[config.mk]
export PLATFORM = asap7
export DESIGN_NAME = ws281x_frame_seq
export DESIGN_NICKNAME = d
export VERILOG_FILES = /design/src/rtl/ws281x_frame_seq.sv
export SDC_FILE = /design/constraint.sdc
export NUM_CORES = 1
export LEC_CHECK = 0
export ABC_AREA = 1
export BUFFER_PORTS_ARGS = -buffer_cell BUFx2_ASAP7_75t_R
export CAP_MARGIN = 30
export CORE_UTILIZATION = 44
export CORNER = WC
export CTS_CLUSTER_DIAMETER = 5
export CTS_CLUSTER_SIZE = 25
export DETAILED_ROUTE_END_ITERATION = 6
export SLEW_MARGIN = 20
export SYNTH_ARGS = -nofsm -noshare
export SYNTH_HDL_FRONTEND = slang
export SYNTH_SLANG_ARGS = --single-unit
[constraint.sdc]
# times in ps, capacitances in fF
create_clock -name clk_i -period 1040 [get_ports clk_i]
set_input_delay 52 -clock clk_i [delete_from_list [all_inputs] [get_ports clk_i]]
set_output_delay 52 -clock clk_i [all_outputs]
set_load 1 [all_outputs]
[src/rtl/ws281x_frame_seq.sv]
// ws281x_frame_seq: reads a frame of pixels from a synchronous pixel RAM and
// feeds them MSB-first, one bit per handshake, to the WS281x bit encoder.
// The next pixel is prefetched while the current one is shifting out so the
// bit stream has no gap at pixel boundaries. After the final bit the line is
// held idle for the latch interval, then done_o pulses.
module ws281x_frame_seq #(
   parameter int unsigned PIX_W  = 24,
   parameter int unsigned ADDR_W = 8,
   parameter int unsigned RST_W  = 16
) (
   input  logic              clk_i,
   input  logic              rst_n_i,
   input  logic              start_i,
   input  logic [ADDR_W:0]   pix_cnt_i,
   input  logic [RST_W-1:0]  rst_cnt_i,
   output logic              rd_en_o,
   output logic [ADDR_W-1:0] rd_addr_o,
   input  logic [PIX_W-1:0]  rd_data_i,
   output logic              bit_vld_o,
   output logic              bit_data_o,
   input  logic              bit_rdy_i,
   output logic              busy_o,
   output logic              done_o
);

   localparam int unsigned      IDX_W   = $clog2(PIX_W);
   localparam logic [IDX_W-1:0] IDX_TOP = IDX_W'(PIX_W - 1);

   localparam logic [2:0] S_IDLE  = 3'd0;
   localparam logic [2:0] S_FETCH = 3'd1;
   localparam logic [2:0] S_LOAD  = 3'd2;
   localparam logic [2:0] S_SEND  = 3'd3;
   localparam logic [2:0] S_WAIT  = 3'd4;
   localparam logic [2:0] S_LATCH = 3'd5;
   localparam logic [2:0] S_DONE  = 3'd6;

   logic [2:0]       state_q,   state_d;
   logic [ADDR_W:0]  pix_cnt_q, pix_cnt_d;
   logic [RST_W-1:0] rst_cnt_q, rst_cnt_d;
   logic [ADDR_W:0]  pix_idx_q, pix_idx_d;
   logic [IDX_W-1:0] bit_idx_q, bit_idx_d;
   logic [PIX_W-1:0] shift_q,   shift_d;
   logic [PIX_W-1:0] pf_q,      pf_d;
   logic             pf_pend_q, pf_pend_d;
   logic             first_q,   first_d;
   logic [RST_W-1:0] lat_cnt_q, lat_cnt_d;

   logic [ADDR_W:0]  pix_next;
   logic             more_pix;
   logic             pf_rd;
   logic [RST_W:0]   lat_next;

   // Output decode and prefetch read request, all derived from current state.
   always_comb begin
      pix_next   = pix_idx_q + (ADDR_W+1)'(1);
      more_pix   = (pix_next < pix_cnt_q);
      lat_next   = {1'b0, lat_cnt_q} + (RST_W+1)'(1);
      pf_rd      = (state_q == S_WAIT) && first_q && (bit_idx_q == IDX_TOP) && more_pix;
      rd_en_o    = (state_q == S_FETCH) || pf_rd;
      rd_addr_o  = pf_rd ? pix_next[ADDR_W-1:0] : '0;
      bit_vld_o  = (state_q == S_SEND);
      bit_data_o = ((state_q == S_SEND) || (state_q == S_WAIT)) ? shift_q[PIX_W-1] : 1'b0;
      // busy covers the accepting cycle itself, so it is not purely registered
      busy_o     = (state_q != S_IDLE) || start_i;
      done_o     = (state_q == S_DONE);
   end

   // Next-state, counter, shift-register and prefetch computation.
   always_comb begin
      state_d   = state_q;
      pix_cnt_d = pix_cnt_q;
      rst_cnt_d = rst_cnt_q;
      pix_idx_d = pix_idx_q;
      bit_idx_d = bit_idx_q;
      shift_d   = shift_q;
      first_d   = 1'b0;
      pf_pend_d = pf_rd;
      pf_d      = pf_pend_q ? rd_data_i : pf_q;
      lat_cnt_d = '0;
      case (state_q)
         S_IDLE: begin
            if (start_i) begin
               pix_cnt_d = pix_cnt_i;
               rst_cnt_d = rst_cnt_i;
               state_d   = (pix_cnt_i != '0) ? S_FETCH : S_LATCH;
            end
         end
         S_FETCH: state_d = S_LOAD;
         S_LOAD: begin
            shift_d   = rd_data_i;
            bit_idx_d = IDX_TOP;
            pix_idx_d = '0;
            state_d   = S_SEND;
         end
         S_SEND: begin
            first_d = 1'b1;
            state_d = S_WAIT;
         end
         S_WAIT: begin
            if (bit_rdy_i) begin
               if (bit_idx_q != '0) begin
                  shift_d   = {shift_q[PIX_W-2:0], 1'b0};
                  bit_idx_d = bit_idx_q - IDX_W'(1);
                  state_d   = S_SEND;
               end else if (more_pix) begin
                  shift_d   = pf_q;
                  bit_idx_d = IDX_TOP;
                  pix_idx_d = pix_next;
                  state_d   = S_SEND;
               end else begin
                  state_d = S_LATCH;
               end
            end
         end
         S_LATCH: begin
            // a zero interval still spends one cycle here
            lat_cnt_d = lat_next[RST_W-1:0];
            if (lat_next >= {1'b0, rst_cnt_q}) begin
               state_d = S_DONE;
            end
         end
         S_DONE:  state_d = S_IDLE;
         default: state_d = S_IDLE;
      endcase
   end

   // State and datapath registers with asynchronous active-low reset.
   always_ff @(posedge clk_i or negedge rst_n_i) begin
      if (!rst_n_i) begin
         state_q   <= S_IDLE;
         pix_cnt_q <= '0;
         rst_cnt_q <= '0;
         pix_idx_q <= '0;
         bit_idx_q <= '0;
         shift_q   <= '0;
         pf_q      <= '0;
         pf_pend_q <= 1'b0;
         first_q   <= 1'b0;
         lat_cnt_q <= '0;
      end else begin
         state_q   <= state_d;
         pix_cnt_q <= pix_cnt_d;
         rst_cnt_q <= rst_cnt_d;
         pix_idx_q <= pix_idx_d;
         bit_idx_q <= bit_idx_d;
         shift_q   <= shift_d;
         pf_q      <= pf_d;
         pf_pend_q <= pf_pend_d;
         first_q   <= first_d;
         lat_cnt_q <= lat_cnt_d;
      end
   end

endmodule

Word level (Yosys, flattened, before mapping). Index checks and enable logic that the tools add are counted.

Output and inout port bits: 13. Bits of input ports: 53. Logic and storage cells: 66. Register bits after elaboration: 108.

Magnitude comparators: 2. Reductions and logical operators: 15. Equality and inequality tests: 13. $add $sub $neg: 3. Mux-type cells: 23.

Operators with widths (number): 2-to-1 mux 24 bit (3); case mux 24 bit (2 select lines) (1); 2-to-1 mux 9 bit (3); 2-to-1 mux 3 bit (6); case mux 3 bit (6 select lines) (1); case mux 9 bit (2 select lines) (1); adder 16 x 1 -> 17 bit (second input constant) (1); greater-or-equal comparator 17 x 16 -> 1 bit (1); 2-to-1 mux 16 bit (1); 2-to-1 mux 5 bit (3); != test 2 bit (second input constant) (5); case mux 5 bit (2 select lines) (1); adder 9 x 1 -> 9 bit (second input constant) (1); == test 3 bit (second input constant) (3); < comparator 9 bit (1); nonzero test 9 bit (1); 2-to-1 mux 8 bit (1); == test 3 x 2 -> 1 bit (second input constant) (2); AND reduction 3 bit (2); == test 5 bit (second input constant) (1); nonzero test 5 bit (1); subtractor 5 x 1 -> 5 bit (second input constant) (1); AND reduction 4 bit (1); == test 3 x 1 -> 1 bit (second input constant) (1); 8 further kinds (13).

Longest topological paths before layout. Gate-level depths: netlist (run 1).

Depth in word-level cells: 6. Depth in mapped cells: 16. Mapped depth without buffers: 14.

Worst setup path before layout (run 1). No wires, ideal clock.

Path type: register to register. From: register pix_idx_q[1]. To: register bit_idx_q[2]. Slack: 434.6 ps. Library setup time: 35.1 ps. Arrival: 570.3 ps. Required time: 1004.9 ps. Stages on the path, launching flop included: 15. Path buffers: 2. Clock period less this slack: 605.4 ps. Cells stage by stage: DFFASRHQNx1 NOR2x2 NAND3x2 NOR3x2 XOR2x2 NOR2x1 NOR2x1 NAND2x1 OAI21x1 NAND2x1 OAI21x1 BUFx6f BUFx12f NAND2x1 NAND2x2.

Cells in the longest elaborated chain, start to end: 4.

Ends and longest elaborated chain: start: declaration (RTL line 40) `logic [ADDR_W:0] pix_idx_q, pix_idx_d;`; start signal: assignment (RTL line 144) `pix_idx_q <= pix_idx_d;`; adder 9 x 1 -> 9 bit (RTL line 55) `pix_next = pix_idx_q + (ADDR_W+1)'(1);`; < comparator 9 bit (RTL line 56) `more_pix = (pix_next < pix_cnt_q);`; != test 3 x 2 -> 1 bit (no source line); AND reduction 3 bit (no source line); end signal: assignment (RTL line 145) `bit_idx_q <= bit_idx_d;`; end: declaration (RTL line 41) `logic [IDX_W-1:0] bit_idx_q, bit_idx_d;`.

No other way between the ends. A chain may end at the register's enable or synchronous reset.

Final worst setup path (run 1).
From: register pix_idx_q[0]. To: output rd_addr_o[0].

Cells in the longest elaborated chain, start to end: 4.

Ends and longest elaborated chain: adder 9 x 1 -> 9 bit (RTL line 55); < comparator 9 bit (RTL line 56); logical AND 1 bit (RTL line 58) `pf_rd = (state_q == S_WAIT) && first_q && (bit_idx_q == IDX_TOP) && more_pix;`; net pf_pend_d (RTL line 44) `logic pf_pend_q, pf_pend_d;`; 2-to-1 mux 8 bit (RTL line 60) `rd_addr_o = pf_rd ? pix_next[ADDR_W-1:0] : '0;`; end: declaration (RTL line 17) `output logic [ADDR_W-1:0] rd_addr_o,`.

The timed path passes the listed nets, and every way through them passes these cells.

==> results.txt, run 1 <==
----------------------------------------------------
[Worst setup path]
  Arrival time at the worst endpoint ... roughly 760 ps
  Kind of start point of the critical path ... flip-flop
  Type of element capturing the critical path ... primary output
  R2R setup slack ... 263 ps
  Crit-path max FO ... 8
  Data required, critical path ... slightly below 1000 ps
  Crit Path Category ... reg -> out

[Logic synthesis]
  Largest family of logic cells by synthesized area ... simple AND/OR/NAND/NOR gates
  Synth Register Bits ... ~110
  Synth cell types ... 30
  Post-synthesis xor/xnor area fraction ... 0.0248
  Share of flip-flops with an asynchronous set or reset ... 1.00
  Post-synthesis simple-gate area fraction ... 0.298
  Top cell type's share of synthesized area ... 0.395
  Total standard cell area after synthesis ... between 100 and 150 sq um
  Post-synth top cells ... NAND2x1_ASAP7_75t_R, DFFASRHQNx1_ASAP7_75t_R, OA21x2_ASAP7_75t_R, INVx1_ASAP7_75t_R, OAI21x1_ASAP7_75t_R
  Most area-hungry cell type in the Yosys netlist ... DFFASRHQNx1_ASAP7_75t_R
  Syn avg cell area ... roughly 0.13 sq um
  Adder and majority gate portion of the synthesized area ... 0
  Most frequent cell after synthesis ... NAND2x1_ASAP7_75t_R
  Area fraction in compound gates after synthesis ... 0.209
  Synth area leaders ... DFFASRHQNx1_ASAP7_75t_R, NAND2x1_ASAP7_75t_R, OA21x2_ASAP7_75t_R, OAI21x1_ASAP7_75t_R, NOR2x1_ASAP7_75t_R
  Most frequently used flop master after synthesis ... DFFASRHQNx1_ASAP7_75t_R
  Sequential cell area fraction in the yosys report ... 0.395
  Post-synthesis cell count ... 776
  Yosys Warn Count ... 1

[Floorplanning]
  Initial core utilization ... 0.448
  Area enclosed by the die boundary ... 301 sq um
  Die span in x ... 17.3 microns
  Die span in y ... around 17 microns
  Area of the core ... ~230 sq um
  I/O Pins ... 66
  Number of rows created at floorplan ... 56

[Timing]
  Fin Hold WS ... 7.47 ps
  RSZ-0062 raised after global routing ... no
  Final worst clock skew ... a little under 8 ps
  Crit share post-route ... 0.777
  TNS Setup ... 0 ps
  Number of endpoints with negative hold slack in the final report ... 0
  Final count of pins violating max slew ... 0
  Worst Max-Slew Pin Slew ... 234 ps
  Normalized max-slew margin ... 0.269
  Time the final worst path needs with I/O delays and setup ... 808 ps
  Fmax ... approximately 1200 MHz
  Number of failing setup endpoints in the final timing report ... 0
  Worst setup slack after layout ... between 200 and 250 ps

[Route]
  Number of DRC markers in iteration 0 ... around 150
  Detail-routed via count per cell ... just over 6
  Number of vias after detailed routing ... 6965
  Total DRC errors in the routed layout ... 0
  WL final ... about 1.9 mm
  Wire length per cell after detailed routing ... 1.62 microns
  Detailed-routing iteration count for the pre-antenna-repair pass ... 3
  Count of antenna-violating nets left after detailed routing ... 0

[Final layout]
  Antenna Cells ... 0
  Count of fill cells added during filler insertion ... 1297
  Layout cell share with drive strength beyond 1 ... 0.330
  Final non-filler cell total ... 1148
  Layout area overhead ... 19.4%
  Final #Nets ... ~1100
  Fin area ... ~120 sq um

[Placement]
  Dpl cells ... about 1000
  Detailed placer's ending HPWL ... around 1.3 mm
  Port Buffers ... between 60 and 70
  Final GP Congestion ... about 0.53
  Placement Cell Area ... around 110 sq um
  Setup Slack @ Placement ... about 270 ps

[Global routing]
  Vias in the first global route ... between 6000 and 7000
  First-pass GRT wire length ... 3.03 mm
  Total global-route track usage ... 0.0767
  Total congestion overflow after global routing ... 0
  Maximum number of pins on one net before global-route repair ... 67
  GRT M2 Usage ... 0.182
  GR Layer Usage M4 ... 0.0209
  Peak-usage layer in the global routing report ... M2
  GR M3 Demand/Resource ... 0.155

[Clock tree]
  Source-to-sink clock delay at the later pin of the worst-skew pair ... 101 ps
  CTS Root Cell ... BUFx4_ASAP7_75t_R
  TritonCTS clock tree ... built
  H-tree depth ... 3
  Number of buffers created by CTS ... 9
  Clock sinks ... about 110
  Resized cells post-CTS ... 0
  CTS max path bufs ... 2
  Reg clk slew, reported paths ... ~49 ps

[Min path]
  Hold crit path type ... in -> reg

[Pwr]
  Static leakage ... between 1000 and 1500 nW
  Peak supply drop ... about 1300 uV
  Pwr dens ... 3650 nW/um^2

[Job]
  Maximum capacitance violations ... 0

[Run status]
  Status ... finished, final reports clean

----------------------------------------------------
## registers in the layout, indices dropped and copies added, names as in the netlist, 3 cells and up
register,count
lat_cnt_q,16
state_q,3
shift_q,24
bit_idx_q,5
pix_cnt_q,9
pf_q,24
pix_idx_q,9
rst_cnt_q,16
## where the power goes
part	leakage (nW)	total (W)	switching, W	internal, W
logic	938	0.000227	0.000121	0.000105
clock network	35.7	0.0000581	0.0000340	0.0000241
registers	235	0.000166	0.0000332	0.000133
total	1210	0.000451	0.000188	0.000262
## logic make-up (layout without fill, tap and decap cells)
family | after synthesis | after routing
AO/OA/AOI/OAI | 199 | 199
XOR/XNOR | 16 | 16
buffers and inverters | 132 | 285
flip-flops | 108 | 108
other | 1 | 108
AND/OR/NAND/NOR | 320 | 320
## path summary, 6_finish.rpt
kind / start / end / cells past startpoint
min in group asynchronous: rst_n_i / pf_q[12] / 4
max in group asynchronous: rst_n_i / rst_cnt_q[11] / 5
worst min register to register: pix_idx_q[4] / pix_idx_q[4] / 1
worst min-delay path: rd_data_i[17] / pf_q[17] / 3
worst max-delay path: pix_idx_q[0] / rd_addr_o[0] / 12
worst max register to register: pix_idx_q[0] / shift_q[20] / 12
## cells in the final DEF (no fill, tap or decap), types with 2 or more instances in the layout
cell type,instances
AND2x2_ASAP7_75t_R,20
AND3x1_ASAP7_75t_R,11
AO21x1_ASAP7_75t_R,8
AOI21x1_ASAP7_75t_R,26
BUFx10_ASAP7_75t_R,3
BUFx16f_ASAP7_75t_R,2
BUFx2_ASAP7_75t_R,160
BUFx3_ASAP7_75t_R,4
BUFx4_ASAP7_75t_R,10
BUFx6f_ASAP7_75t_R,3
DFFASRHQNx1_ASAP7_75t_R,108
INVx1_ASAP7_75t_R,97
INVx6_ASAP7_75t_R,3
NAND2x1_ASAP7_75t_R,181
NAND2x2_ASAP7_75t_R,11
NAND3x1_ASAP7_75t_R,15
NOR2x1_ASAP7_75t_R,60
NOR2x2_ASAP7_75t_R,5
NOR3x1_ASAP7_75t_R,5
OA21x2_ASAP7_75t_R,99
OAI21x1_ASAP7_75t_R,63
OAI22x1_ASAP7_75t_R,2
OR3x1_ASAP7_75t_R,6
OR5x1_ASAP7_75t_R,2
TIEHIx1_ASAP7_75t_R,108
XNOR2x2_ASAP7_75t_R,3
XOR2x2_ASAP7_75t_R,13
## metrics by stage
stage	utilization	total power [W]
after floorplan	-	0.000371
final	0.535	0.000451
after CTS	0.520	0.000452
after global routing	0.535	0.000472
after detailed placement	0.495	0.000391
after global placement	0.493	0.000387
## per-layer routing
layer	routed length, microns	share of wire
M5	55	0.030
M4	85	0.046
M3	944	0.51
M6	0	0
M7	0	0
M2	778	0.42
## layout make-up
cell class	instances	area, sq um	area share
Clock buffer	12	1.53	0.0124
Clock inverter	4	0.452	0.00366
Inverter	98	4.32	0.0349
Multi-Input combinational cell	535	55.1	0.446
Sequential cell	108	40.9	0.331
Tap cell	112	3.27	0.0264
Tie cell	108	4.72	0.0382
Timing Repair Buffer	171	13.3	0.108
## repair_timing
item                                   4_1_cts  5_1_grt
endpoints found under the hold margin      115       47
setup buffers                                0        0
hold buffers                                53       40
## critical path: stages, from the launching register on
cell and delay [ps]:
DFFASRHQNx1_ASAP7_75t_R 139, NOR2x2_ASAP7_75t_R 52, NAND3x2_ASAP7_75t_R 55, NOR3x2_ASAP7_75t_R 41
XOR2x2_ASAP7_75t_R 76, NOR2x1_ASAP7_75t_R 31, NOR2x1_ASAP7_75t_R 24, NAND2x1_ASAP7_75t_R 16
OAI21x1_ASAP7_75t_R 32, OR3x1_ASAP7_75t_R 90, INVx3_ASAP7_75t_R 29, AND2x2_ASAP7_75t_R 36
BUFx2_ASAP7_75t_R 30
Note: power is estimated with default switching activity, not from simulation.
==> run 2: changes to the inputs <==
--- a/config.mk
+++ b/config.mk
@@ -13,6 +13,7 @@
 export CTS_CLUSTER_DIAMETER = 5
 export CTS_CLUSTER_SIZE = 25
 export DETAILED_ROUTE_END_ITERATION = 6
+export PLACE_DENSITY = 0.66
 export SLEW_MARGIN = 20
 export SYNTH_ARGS = -nofsm -noshare
 export SYNTH_HDL_FRONTEND = slang
==> constraint.sdc (replaced) <==
# times in ps, capacitances in fF
create_clock -name clk_i -period 695 [get_ports clk_i]
set_input_delay 34.75 -clock clk_i [delete_from_list [all_inputs] [get_ports clk_i]]
set_output_delay 34.75 -clock clk_i [all_outputs]
set_load 1 [all_outputs]
==> results.txt, run 2 (synthesis gave the netlist of run 1 again) <==
----------------------------------------------------
[Run status]
  Status ... finished, final reports clean

[Timing]
  Number of endpoints with negative hold slack in the final report ... 0 (unchanged)
  Worst Max-Slew Pin Slew ... 246 ps (+12.3 ps)
  Worst setup slack after layout ... 6.35 ps (-226 ps)
  Crit share post-route ... 0.991
  Final worst clock skew ... 9.70 ps (+1.74 ps)
  Fmax ... 1450 MHz
  RSZ-0062 raised after global routing ... yes
  Time the final worst path needs with I/O delays and setup ... a little under 700 ps
  Number of failing setup endpoints in the final timing report ... 0 (unchanged)
  TNS Setup ... 0 ps (unchanged)
  Normalized max-slew margin ... 0.231 (-0.0383)
  Final count of pins violating max slew ... 0 (unchanged)

[Worst setup path]
  Crit Path Category ... reg -> out
  Crit-path max FO ... 6 (-2)
  Arrival time at the worst endpoint ... 654 ps (-102 ps)
  Type of element capturing the critical path ... primary output
  Path length in cells of the critical path ... 13 (+1)
  Delay of the slowest critical-path stage ... 113 ps (-26 ps)
  Data required, critical path ... 660 ps (-328 ps)
  Worst-path cell chain ... NOR2x2 -> NAND3x2 -> NOR2x2 -> XOR2x2 -> NAND2x1 -> INVx1 -> NOR2x1 -> AOI21x1 -> OAI21x1 -> OR3x2 -> BUFx6f -> NOR2x1 -> BUFx3
  Reg2Reg Depth ... 14 (+2)
  Number of buffers and inverters on the critical path ... 3 (+1)
  Kind of start point of the critical path ... flip-flop
  Cell family contributing the most delay on the critical path ... simple AND/OR/NAND/NOR gates
  Crit-path slowest cell ... DFFASRHQNx1_ASAP7_75t_R

[Route]
  WL M2 ... 728 microns (-6.4%)
  Total M3 wirelength after detailed routing ... 950 microns (+0.64%)
  Number of vias after detailed routing ... 7138 (+2.5%)
  Routed wl M4 ... 100 microns (+18%)
  Highest routing layer actually used ... M5
  Number of DRC markers in iteration 0 ... 158 (+4.6%)
  Wire length per cell after detailed routing ... 1.56 microns (-3.9%)
  Detail-routed via count per cell ... 6.05 (-0.21%)
  Total DRC errors in the routed layout ... 0 (unchanged)
  Count of antenna-violating nets left after detailed routing ... 0 (unchanged)
  WL final ... 1.84 mm (-1.3%)
  Detailed-routing iteration count for the pre-antenna-repair pass ... 2 (-1)

[Floorplanning]
  Area of the core ... 231 sq um (unchanged)
  Initial core utilization ... 0.448 (unchanged)
  Number of rows created at floorplan ... 56 (unchanged)
  Area enclosed by the die boundary ... 301 sq um (unchanged)
  Die span in y ... 17.3 microns (unchanged)
  Die span in x ... 17.3 microns (unchanged)
  I/O Pins ... 66 (unchanged)

[Clock tree]
  TritonCTS clock tree ... built
  Clock sinks ... 108 (unchanged)
  Number of buffers created by CTS ... 9 (unchanged)
  Reg clk slew, reported paths ... 48 ps (about the same)
  CTS Root Cell ... BUFx4_ASAP7_75t_R
  CTS max path bufs ... 2 (unchanged)
  Source-to-sink clock delay at the later pin of the worst-skew pair ... 99 ps (-2 ps)
  H-tree depth ... 3 (unchanged)

[Final layout]
  Commonest cells after routing, fill and taps aside ... BUFx2_ASAP7_75t_R, NAND2x1_ASAP7_75t_R, DFFASRHQNx1_ASAP7_75t_R, TIEHIx1_ASAP7_75t_R, OA21x2_ASAP7_75t_R
  Regs by FF count ... pf_q: 24 flops, shift_q: 24 flops
  Commonest non-fill, non-tap cell in the layout ... BUFx2_ASAP7_75t_R
  Layout area overhead ... 21.7%
  End-of-flow core utilization ... 0.546 (+0.0105)
  Layout cell share with drive strength beyond 1 ... 0.352 (+0.0223)
  Final #Nets ... 1116 (+3.0%)
  Antenna Cells ... 0 (unchanged)
  Count of fill cells added during filler insertion ... 1283 (-1.1%)

[Global routing]
  Total congestion overflow after global routing ... 0 (unchanged)
  Vias in the first global route ... 6910 (+9.1%)
  Total global-route track usage ... 0.0784 (+0.00164)
  First-pass GRT wire length ... 3.13 mm (+3.2%)
  Maximum number of pins on one net before global-route repair ... 67 (unchanged)

[Min path]
  Number of stages on the worst hold path ... 4 (+1)
  Hold crit path type ... in -> reg

[Placement]
  Port Buffers ... 65 (unchanged)
  Setup Slack @ Placement ... 38.9 ps (-228 ps)
  Detailed placer's ending HPWL ... 1.26 mm (-3.5%)
  Final GP Congestion ... 0.554 (+3.7%)

[Pwr]
  Static leakage ... 1270 nW (+4.6%)
  Peak supply drop ... 2130 uV (+65%)
  Pwr dens ... 5300 nW/um^2 (+45%)

[Job]
  Maximum capacitance violations ... 0 (unchanged)

----------------------------------------------------
run 2: stage by stage:
step	std cells	area (sq um)	hold WS, ps	total power [W]
floorplan	883	108	6.50	0.000554
CTS	1170	125	0.699	0.000669
global placement	1039	114	75.1	0.000578
finish	1179	126	13.8	0.000668
detailed placement	1039	114	75.1	0.000580
global route	1179	126	6.08	0.000699
run 2: cell type report:
| class | count | area [sq um] | area share |
|---|---|---|---|
| Multi-Input combinational cell | 535 | 55.4 | 0.439 |
| Inverter | 98 | 4.32 | 0.0342 |
| Tap cell | 112 | 3.27 | 0.0259 |
| Clock inverter | 2 | 0.204 | 0.00162 |
| Clock buffer | 13 | 1.55 | 0.0123 |
| Tie cell | 108 | 4.72 | 0.0375 |
| Sequential cell | 108 | 40.9 | 0.325 |
| Timing Repair Buffer | 203 | 15.7 | 0.125 |
run 2: layer usage:
layer | GRT usage | vias up
M7 | 0 | -
M6 | 0 | 0
M5 | 0.0207 | 0
M4 | 0.0171 | 61
M3 | 0.166 | 227
M2 | 0.178 | 3940
M1 | - | 2910
run 2: power breakdown:
part,internal [W],switching (W)
Clock,0.0000332,0.0000468
Combinational,0.000157,0.000183
Sequential,0.000199,0.0000477
run 2: what timing repair did:
action / in CTS / in global routing
hold buffers: 101 / 5
setup buffers: 15 / 2
endpoints found under the setup margin: 9 / 9
gates resized for setup: 6 / 7
pin swaps: 10 / 7
endpoints found under the hold margin: 136 / 19
run 2: worst reg2reg max path, stage by stage, from the launching register on:
cell	delay (ps)
DFFASRHQNx1_ASAP7_75t_R	113
NOR2x2_ASAP7_75t_R	35
NAND3x2_ASAP7_75t_R	46
BUFx2_ASAP7_75t_R	44
XOR2x2_ASAP7_75t_R	41
NAND2x1_ASAP7_75t_R	33
INVx1_ASAP7_75t_R	27
AOI21x1_ASAP7_75t_R	26
OAI21x1_ASAP7_75t_R	26
NAND3x1_ASAP7_75t_R	27
AOI21x1_ASAP7_75t_R	33
AOI21x1_ASAP7_75t_R	24
BUFx5_ASAP7_75t_R	73
NAND2x1_ASAP7_75t_R	54
NAND2x2_ASAP7_75t_R	26
run 2: final timing paths:
check,start,end,slack [ps]
max in group asynchronous,rst_n_i,state_q[0],492
worst max-delay path,pix_idx_q[0],rd_addr_o[4],6
worst min register to register,pix_idx_q[4],pix_idx_q[4],81
worst max register to register,pix_idx_q[0],shift_q[21],35
worst min-delay path,rst_cnt_i[14],rst_cnt_q[14],14
min in group asynchronous,rst_n_i,pf_q[16],27
==> run 3: changes to the inputs <==
--- a/config.mk
+++ b/config.mk
@@ -8,12 +8,14 @@
 export ABC_AREA = 1
 export BUFFER_PORTS_ARGS = -buffer_cell BUFx2_ASAP7_75t_R
 export CAP_MARGIN = 30
+export CORE_ASPECT_RATIO = 1.1
 export CORE_UTILIZATION = 44
 export CORNER = WC
 export CTS_CLUSTER_DIAMETER = 5
 export CTS_CLUSTER_SIZE = 25
 export DETAILED_ROUTE_END_ITERATION = 6
-export PLACE_DENSITY = 0.66
+export PLACE_DENSITY = 0.77
+export RECOVER_POWER = 25
 export SLEW_MARGIN = 20
 export SYNTH_ARGS = -nofsm -noshare
 export SYNTH_HDL_FRONTEND = slang
==> results.txt, run 3 (synthesis gave the netlist of run 1 again) <==
----------------------------------------------------
[Min path]
  Hold crit path type ... in -> reg

[Timing]
  Number of failing setup endpoints in the final timing report ... 2 (+2)
  Number of endpoints with negative hold slack in the final report ... 0 (unchanged)
  Normalized max-slew margin ... -0.360 (-0.590)
  Crit share post-route ... 1.00 (+0.0113)
  RSZ-0062 raised after global routing ... yes
  Final count of pins violating max slew ... 64 (+64)
  Fmax ... 1440 MHz (-1.1%)
  Time the final worst path needs with I/O delays and setup ... 696 ps (+7.82 ps)
  Worst Max-Slew Pin Slew ... 435 ps (+189 ps)
  Final worst clock skew ... 10.3 ps (+0.629 ps)
  Worst setup slack after layout ... -1.47 ps (-7.82 ps)

[Floorplanning]
  Die span in x ... 16.6 microns (-4.1%)
  Area enclosed by the die boundary ... 301 sq um (about the same)
  Number of rows created at floorplan ... 59 (+5.4%)
  Initial core utilization ... 0.446 (-0.00231)
  Area of the core ... 232 sq um (+0.52%)
  Die span in y ... 18.1 microns (+4.3%)
  I/O Pins ... 66 (unchanged)

[Route]
  Detailed-routing iteration count for the pre-antenna-repair pass ... 4 (+2)
  Number of DRC markers in iteration 0 ... 165 (+4.4%)
  Detail-routed via count per cell ... 6.06 (about the same)
  Wire length per cell after detailed routing ... 1.59 microns (+1.8%)
  Number of vias after detailed routing ... 7294 (+2.2%)
  WL final ... 1.91 mm (+4.0%)
  Total DRC errors in the routed layout ... 0 (unchanged)
  Count of antenna-violating nets left after detailed routing ... 0 (unchanged)

[Final layout]
  Area taken by flip-flops and latches ... 40.9 sq um (unchanged)
  Fin area ... 128 sq um (+1.8%)
  Count of fill cells added during filler insertion ... 1166 (-9.1%)
  Commonest cells after routing, fill and taps aside ... BUFx2_ASAP7_75t_R, NAND2x1_ASAP7_75t_R, DFFASRHQNx1_ASAP7_75t_R, TIEHIx1_ASAP7_75t_R, OA21x2_ASAP7_75t_R
  Commonest non-fill, non-tap cell in the layout ... BUFx2_ASAP7_75t_R
  Antenna Cells ... 0 (unchanged)
  Regs by FF count ... pf_q: 24 flops, shift_q: 24 flops
  Area of the multi-input gates ... 55.4 sq um (+0.11%)
  Layout area overhead ... 23.9%
  Layout cell share with drive strength beyond 1 ... 0.366 (+0.0132)
  Final non-filler cell total ... 1204 (+2.1%)
  Final #Nets ... 1134 (+1.6%)

[Worst setup path]
  Data required, critical path ... 660 ps (about the same)
  Kind of start point of the critical path ... flip-flop
  Type of element capturing the critical path ... primary output
  Arrival time at the worst endpoint ... 662 ps (+8 ps)
  Crit-path max FO ... 6 (unchanged)
  Crit Path Category ... reg -> out

[Global routing]
  Maximum number of pins on one net before global-route repair ... 64 (-4.5%)
  Vias in the first global route ... 6929 (+0.27%)
  First-pass GRT wire length ... 3.14 mm (+0.51%)
  Total congestion overflow after global routing ... 0 (unchanged)
  Total global-route track usage ... 0.0790 (+0.000666)

[Clock tree]
  Source-to-sink clock delay at the later pin of the worst-skew pair ... 104 ps (+4 ps)
  Clock sinks ... 108 (unchanged)
  TritonCTS clock tree ... built
  CTS Root Cell ... BUFx4_ASAP7_75t_R
  Number of buffers created by CTS ... 9 (unchanged)
  H-tree depth ... 3 (unchanged)
  Reg clk slew, reported paths ... 54 ps (+6 ps)
  CTS max path bufs ... 2 (unchanged)

[Pwr]
  Pwr dens ... 5290 nW/um^2 (-0.18%)
  Peak supply drop ... 1960 uV (-8.1%)
  Static leakage ... 1310 nW (+3.7%)

[Placement]
  Dpl cells ... 1046 (+0.67%)
  Port Buffers ... 65 (unchanged)
  Placement Cell Area ... 115 sq um (+0.31%)
  Detailed placer's ending HPWL ... 1.26 mm (+0.21%)
  Final GP Congestion ... 0.557 (+0.54%)

[Job]
  Maximum capacitance violations ... 0 (unchanged)

[Run status]
  Failing checks ... slew limit, setup timing
  Status ... complete, but fails checks

----------------------------------------------------
==> run 3: changes by cell type in the layout (fill, tap and decap cells not counted), sizes merged <==
cell	delta
BUF	+14
CKINVDC	+2
INV	+3
==> run 3: what timing repair did <==
item,in CTS,in global routing
setup buffers,14,6
hold buffers,104,12
pin swaps,12,5
endpoints found under the setup margin,9,9
hold endpoints to repair,137,12
==> run 3: stage by stage <==
stage | power, W | util | setup slack (ps) | TNS, ps | hold WS (ps)
floorplan | 0.000554 | - | 89.6 | 0 | 6.50
global placement | 0.000579 | 0.493 | 49.3 | 0 | 75.2
finish | 0.000679 | 0.553 | -1.47 | -2.05 | 9.24
global route | 0.000708 | 0.553 | -26.7 | -150 | 0.661
CTS | 0.000675 | 0.543 | -7.90 | -27.9 | 1.79
detailed placement | 0.000583 | 0.493 | 39.6 | 0 | 75.4
==> run 3: area by class of cell <==
cell class	count	area share
tap	118	0.0268
clock inverter	7	0.0101
clock buffer	9	0.00715
tie	108	0.0368
timing repair buffer	221	0.135
inverter	98	0.0337
sequential	108	0.319
multi-input combinational	535	0.432
==> run 3: routing by layer <==
layer | routed length (microns) | GRT usage | share of wire
M2 | 711 | 0.168 | 0.37
M3 | 1030 | 0.175 | 0.54
M4 | 104 | 0.0142 | 0.054
M5 | 66 | 0.0267 | 0.035
M6 | 0 | 0 | 0
M7 | 0 | 0 | 0
==> run 3: final timing paths <==
kind,endpoint,cells past startpoint,slack (ps),startpoint
max in group asynchronous,pf_q[15],4,495,rst_n_i
hold reg to reg,pf_q[1],2,98,pf_q[1]
setup / recovery,rd_en_o,13,-1,pix_idx_q[3]
setup reg to reg,shift_q[22],14,58,pix_idx_q[3]
min in group asynchronous,bit_idx_q[2],4,65,rst_n_i
hold / removal,rst_cnt_q[12],4,9,rst_cnt_i[12]
==> run 3: power breakdown <==
part | leakage [nW] | switching (W) | total [W] | internal [W]
Combinational | 1050 | 0.000187 | 0.000350 | 0.000162
Clock | 31.7 | 0.0000573 | 0.0000833 | 0.0000259
Sequential | 235 | 0.0000468 | 0.000246 | 0.000199
==> run 3: worst max-delay path, stage by stage, from the launching register on <==
cell	delay, ps
DFFASRHQNx1_ASAP7_75t_R	108
NOR2x2_ASAP7_75t_R	34
NAND3x2_ASAP7_75t_R	52
NOR2x2_ASAP7_75t_R	34
XOR2x2_ASAP7_75t_R	61
NAND2x1_ASAP7_75t_R	20
INVx1_ASAP7_75t_R	23
NOR2x1_ASAP7_75t_R	23
AOI21x1_ASAP7_75t_R	23
OAI21x1_ASAP7_75t_R	20
OR3x2_ASAP7_75t_R	75
BUFx3_ASAP7_75t_R	40
OAI21x1_ASAP7_75t_R	13
BUFx3_ASAP7_75t_R	32
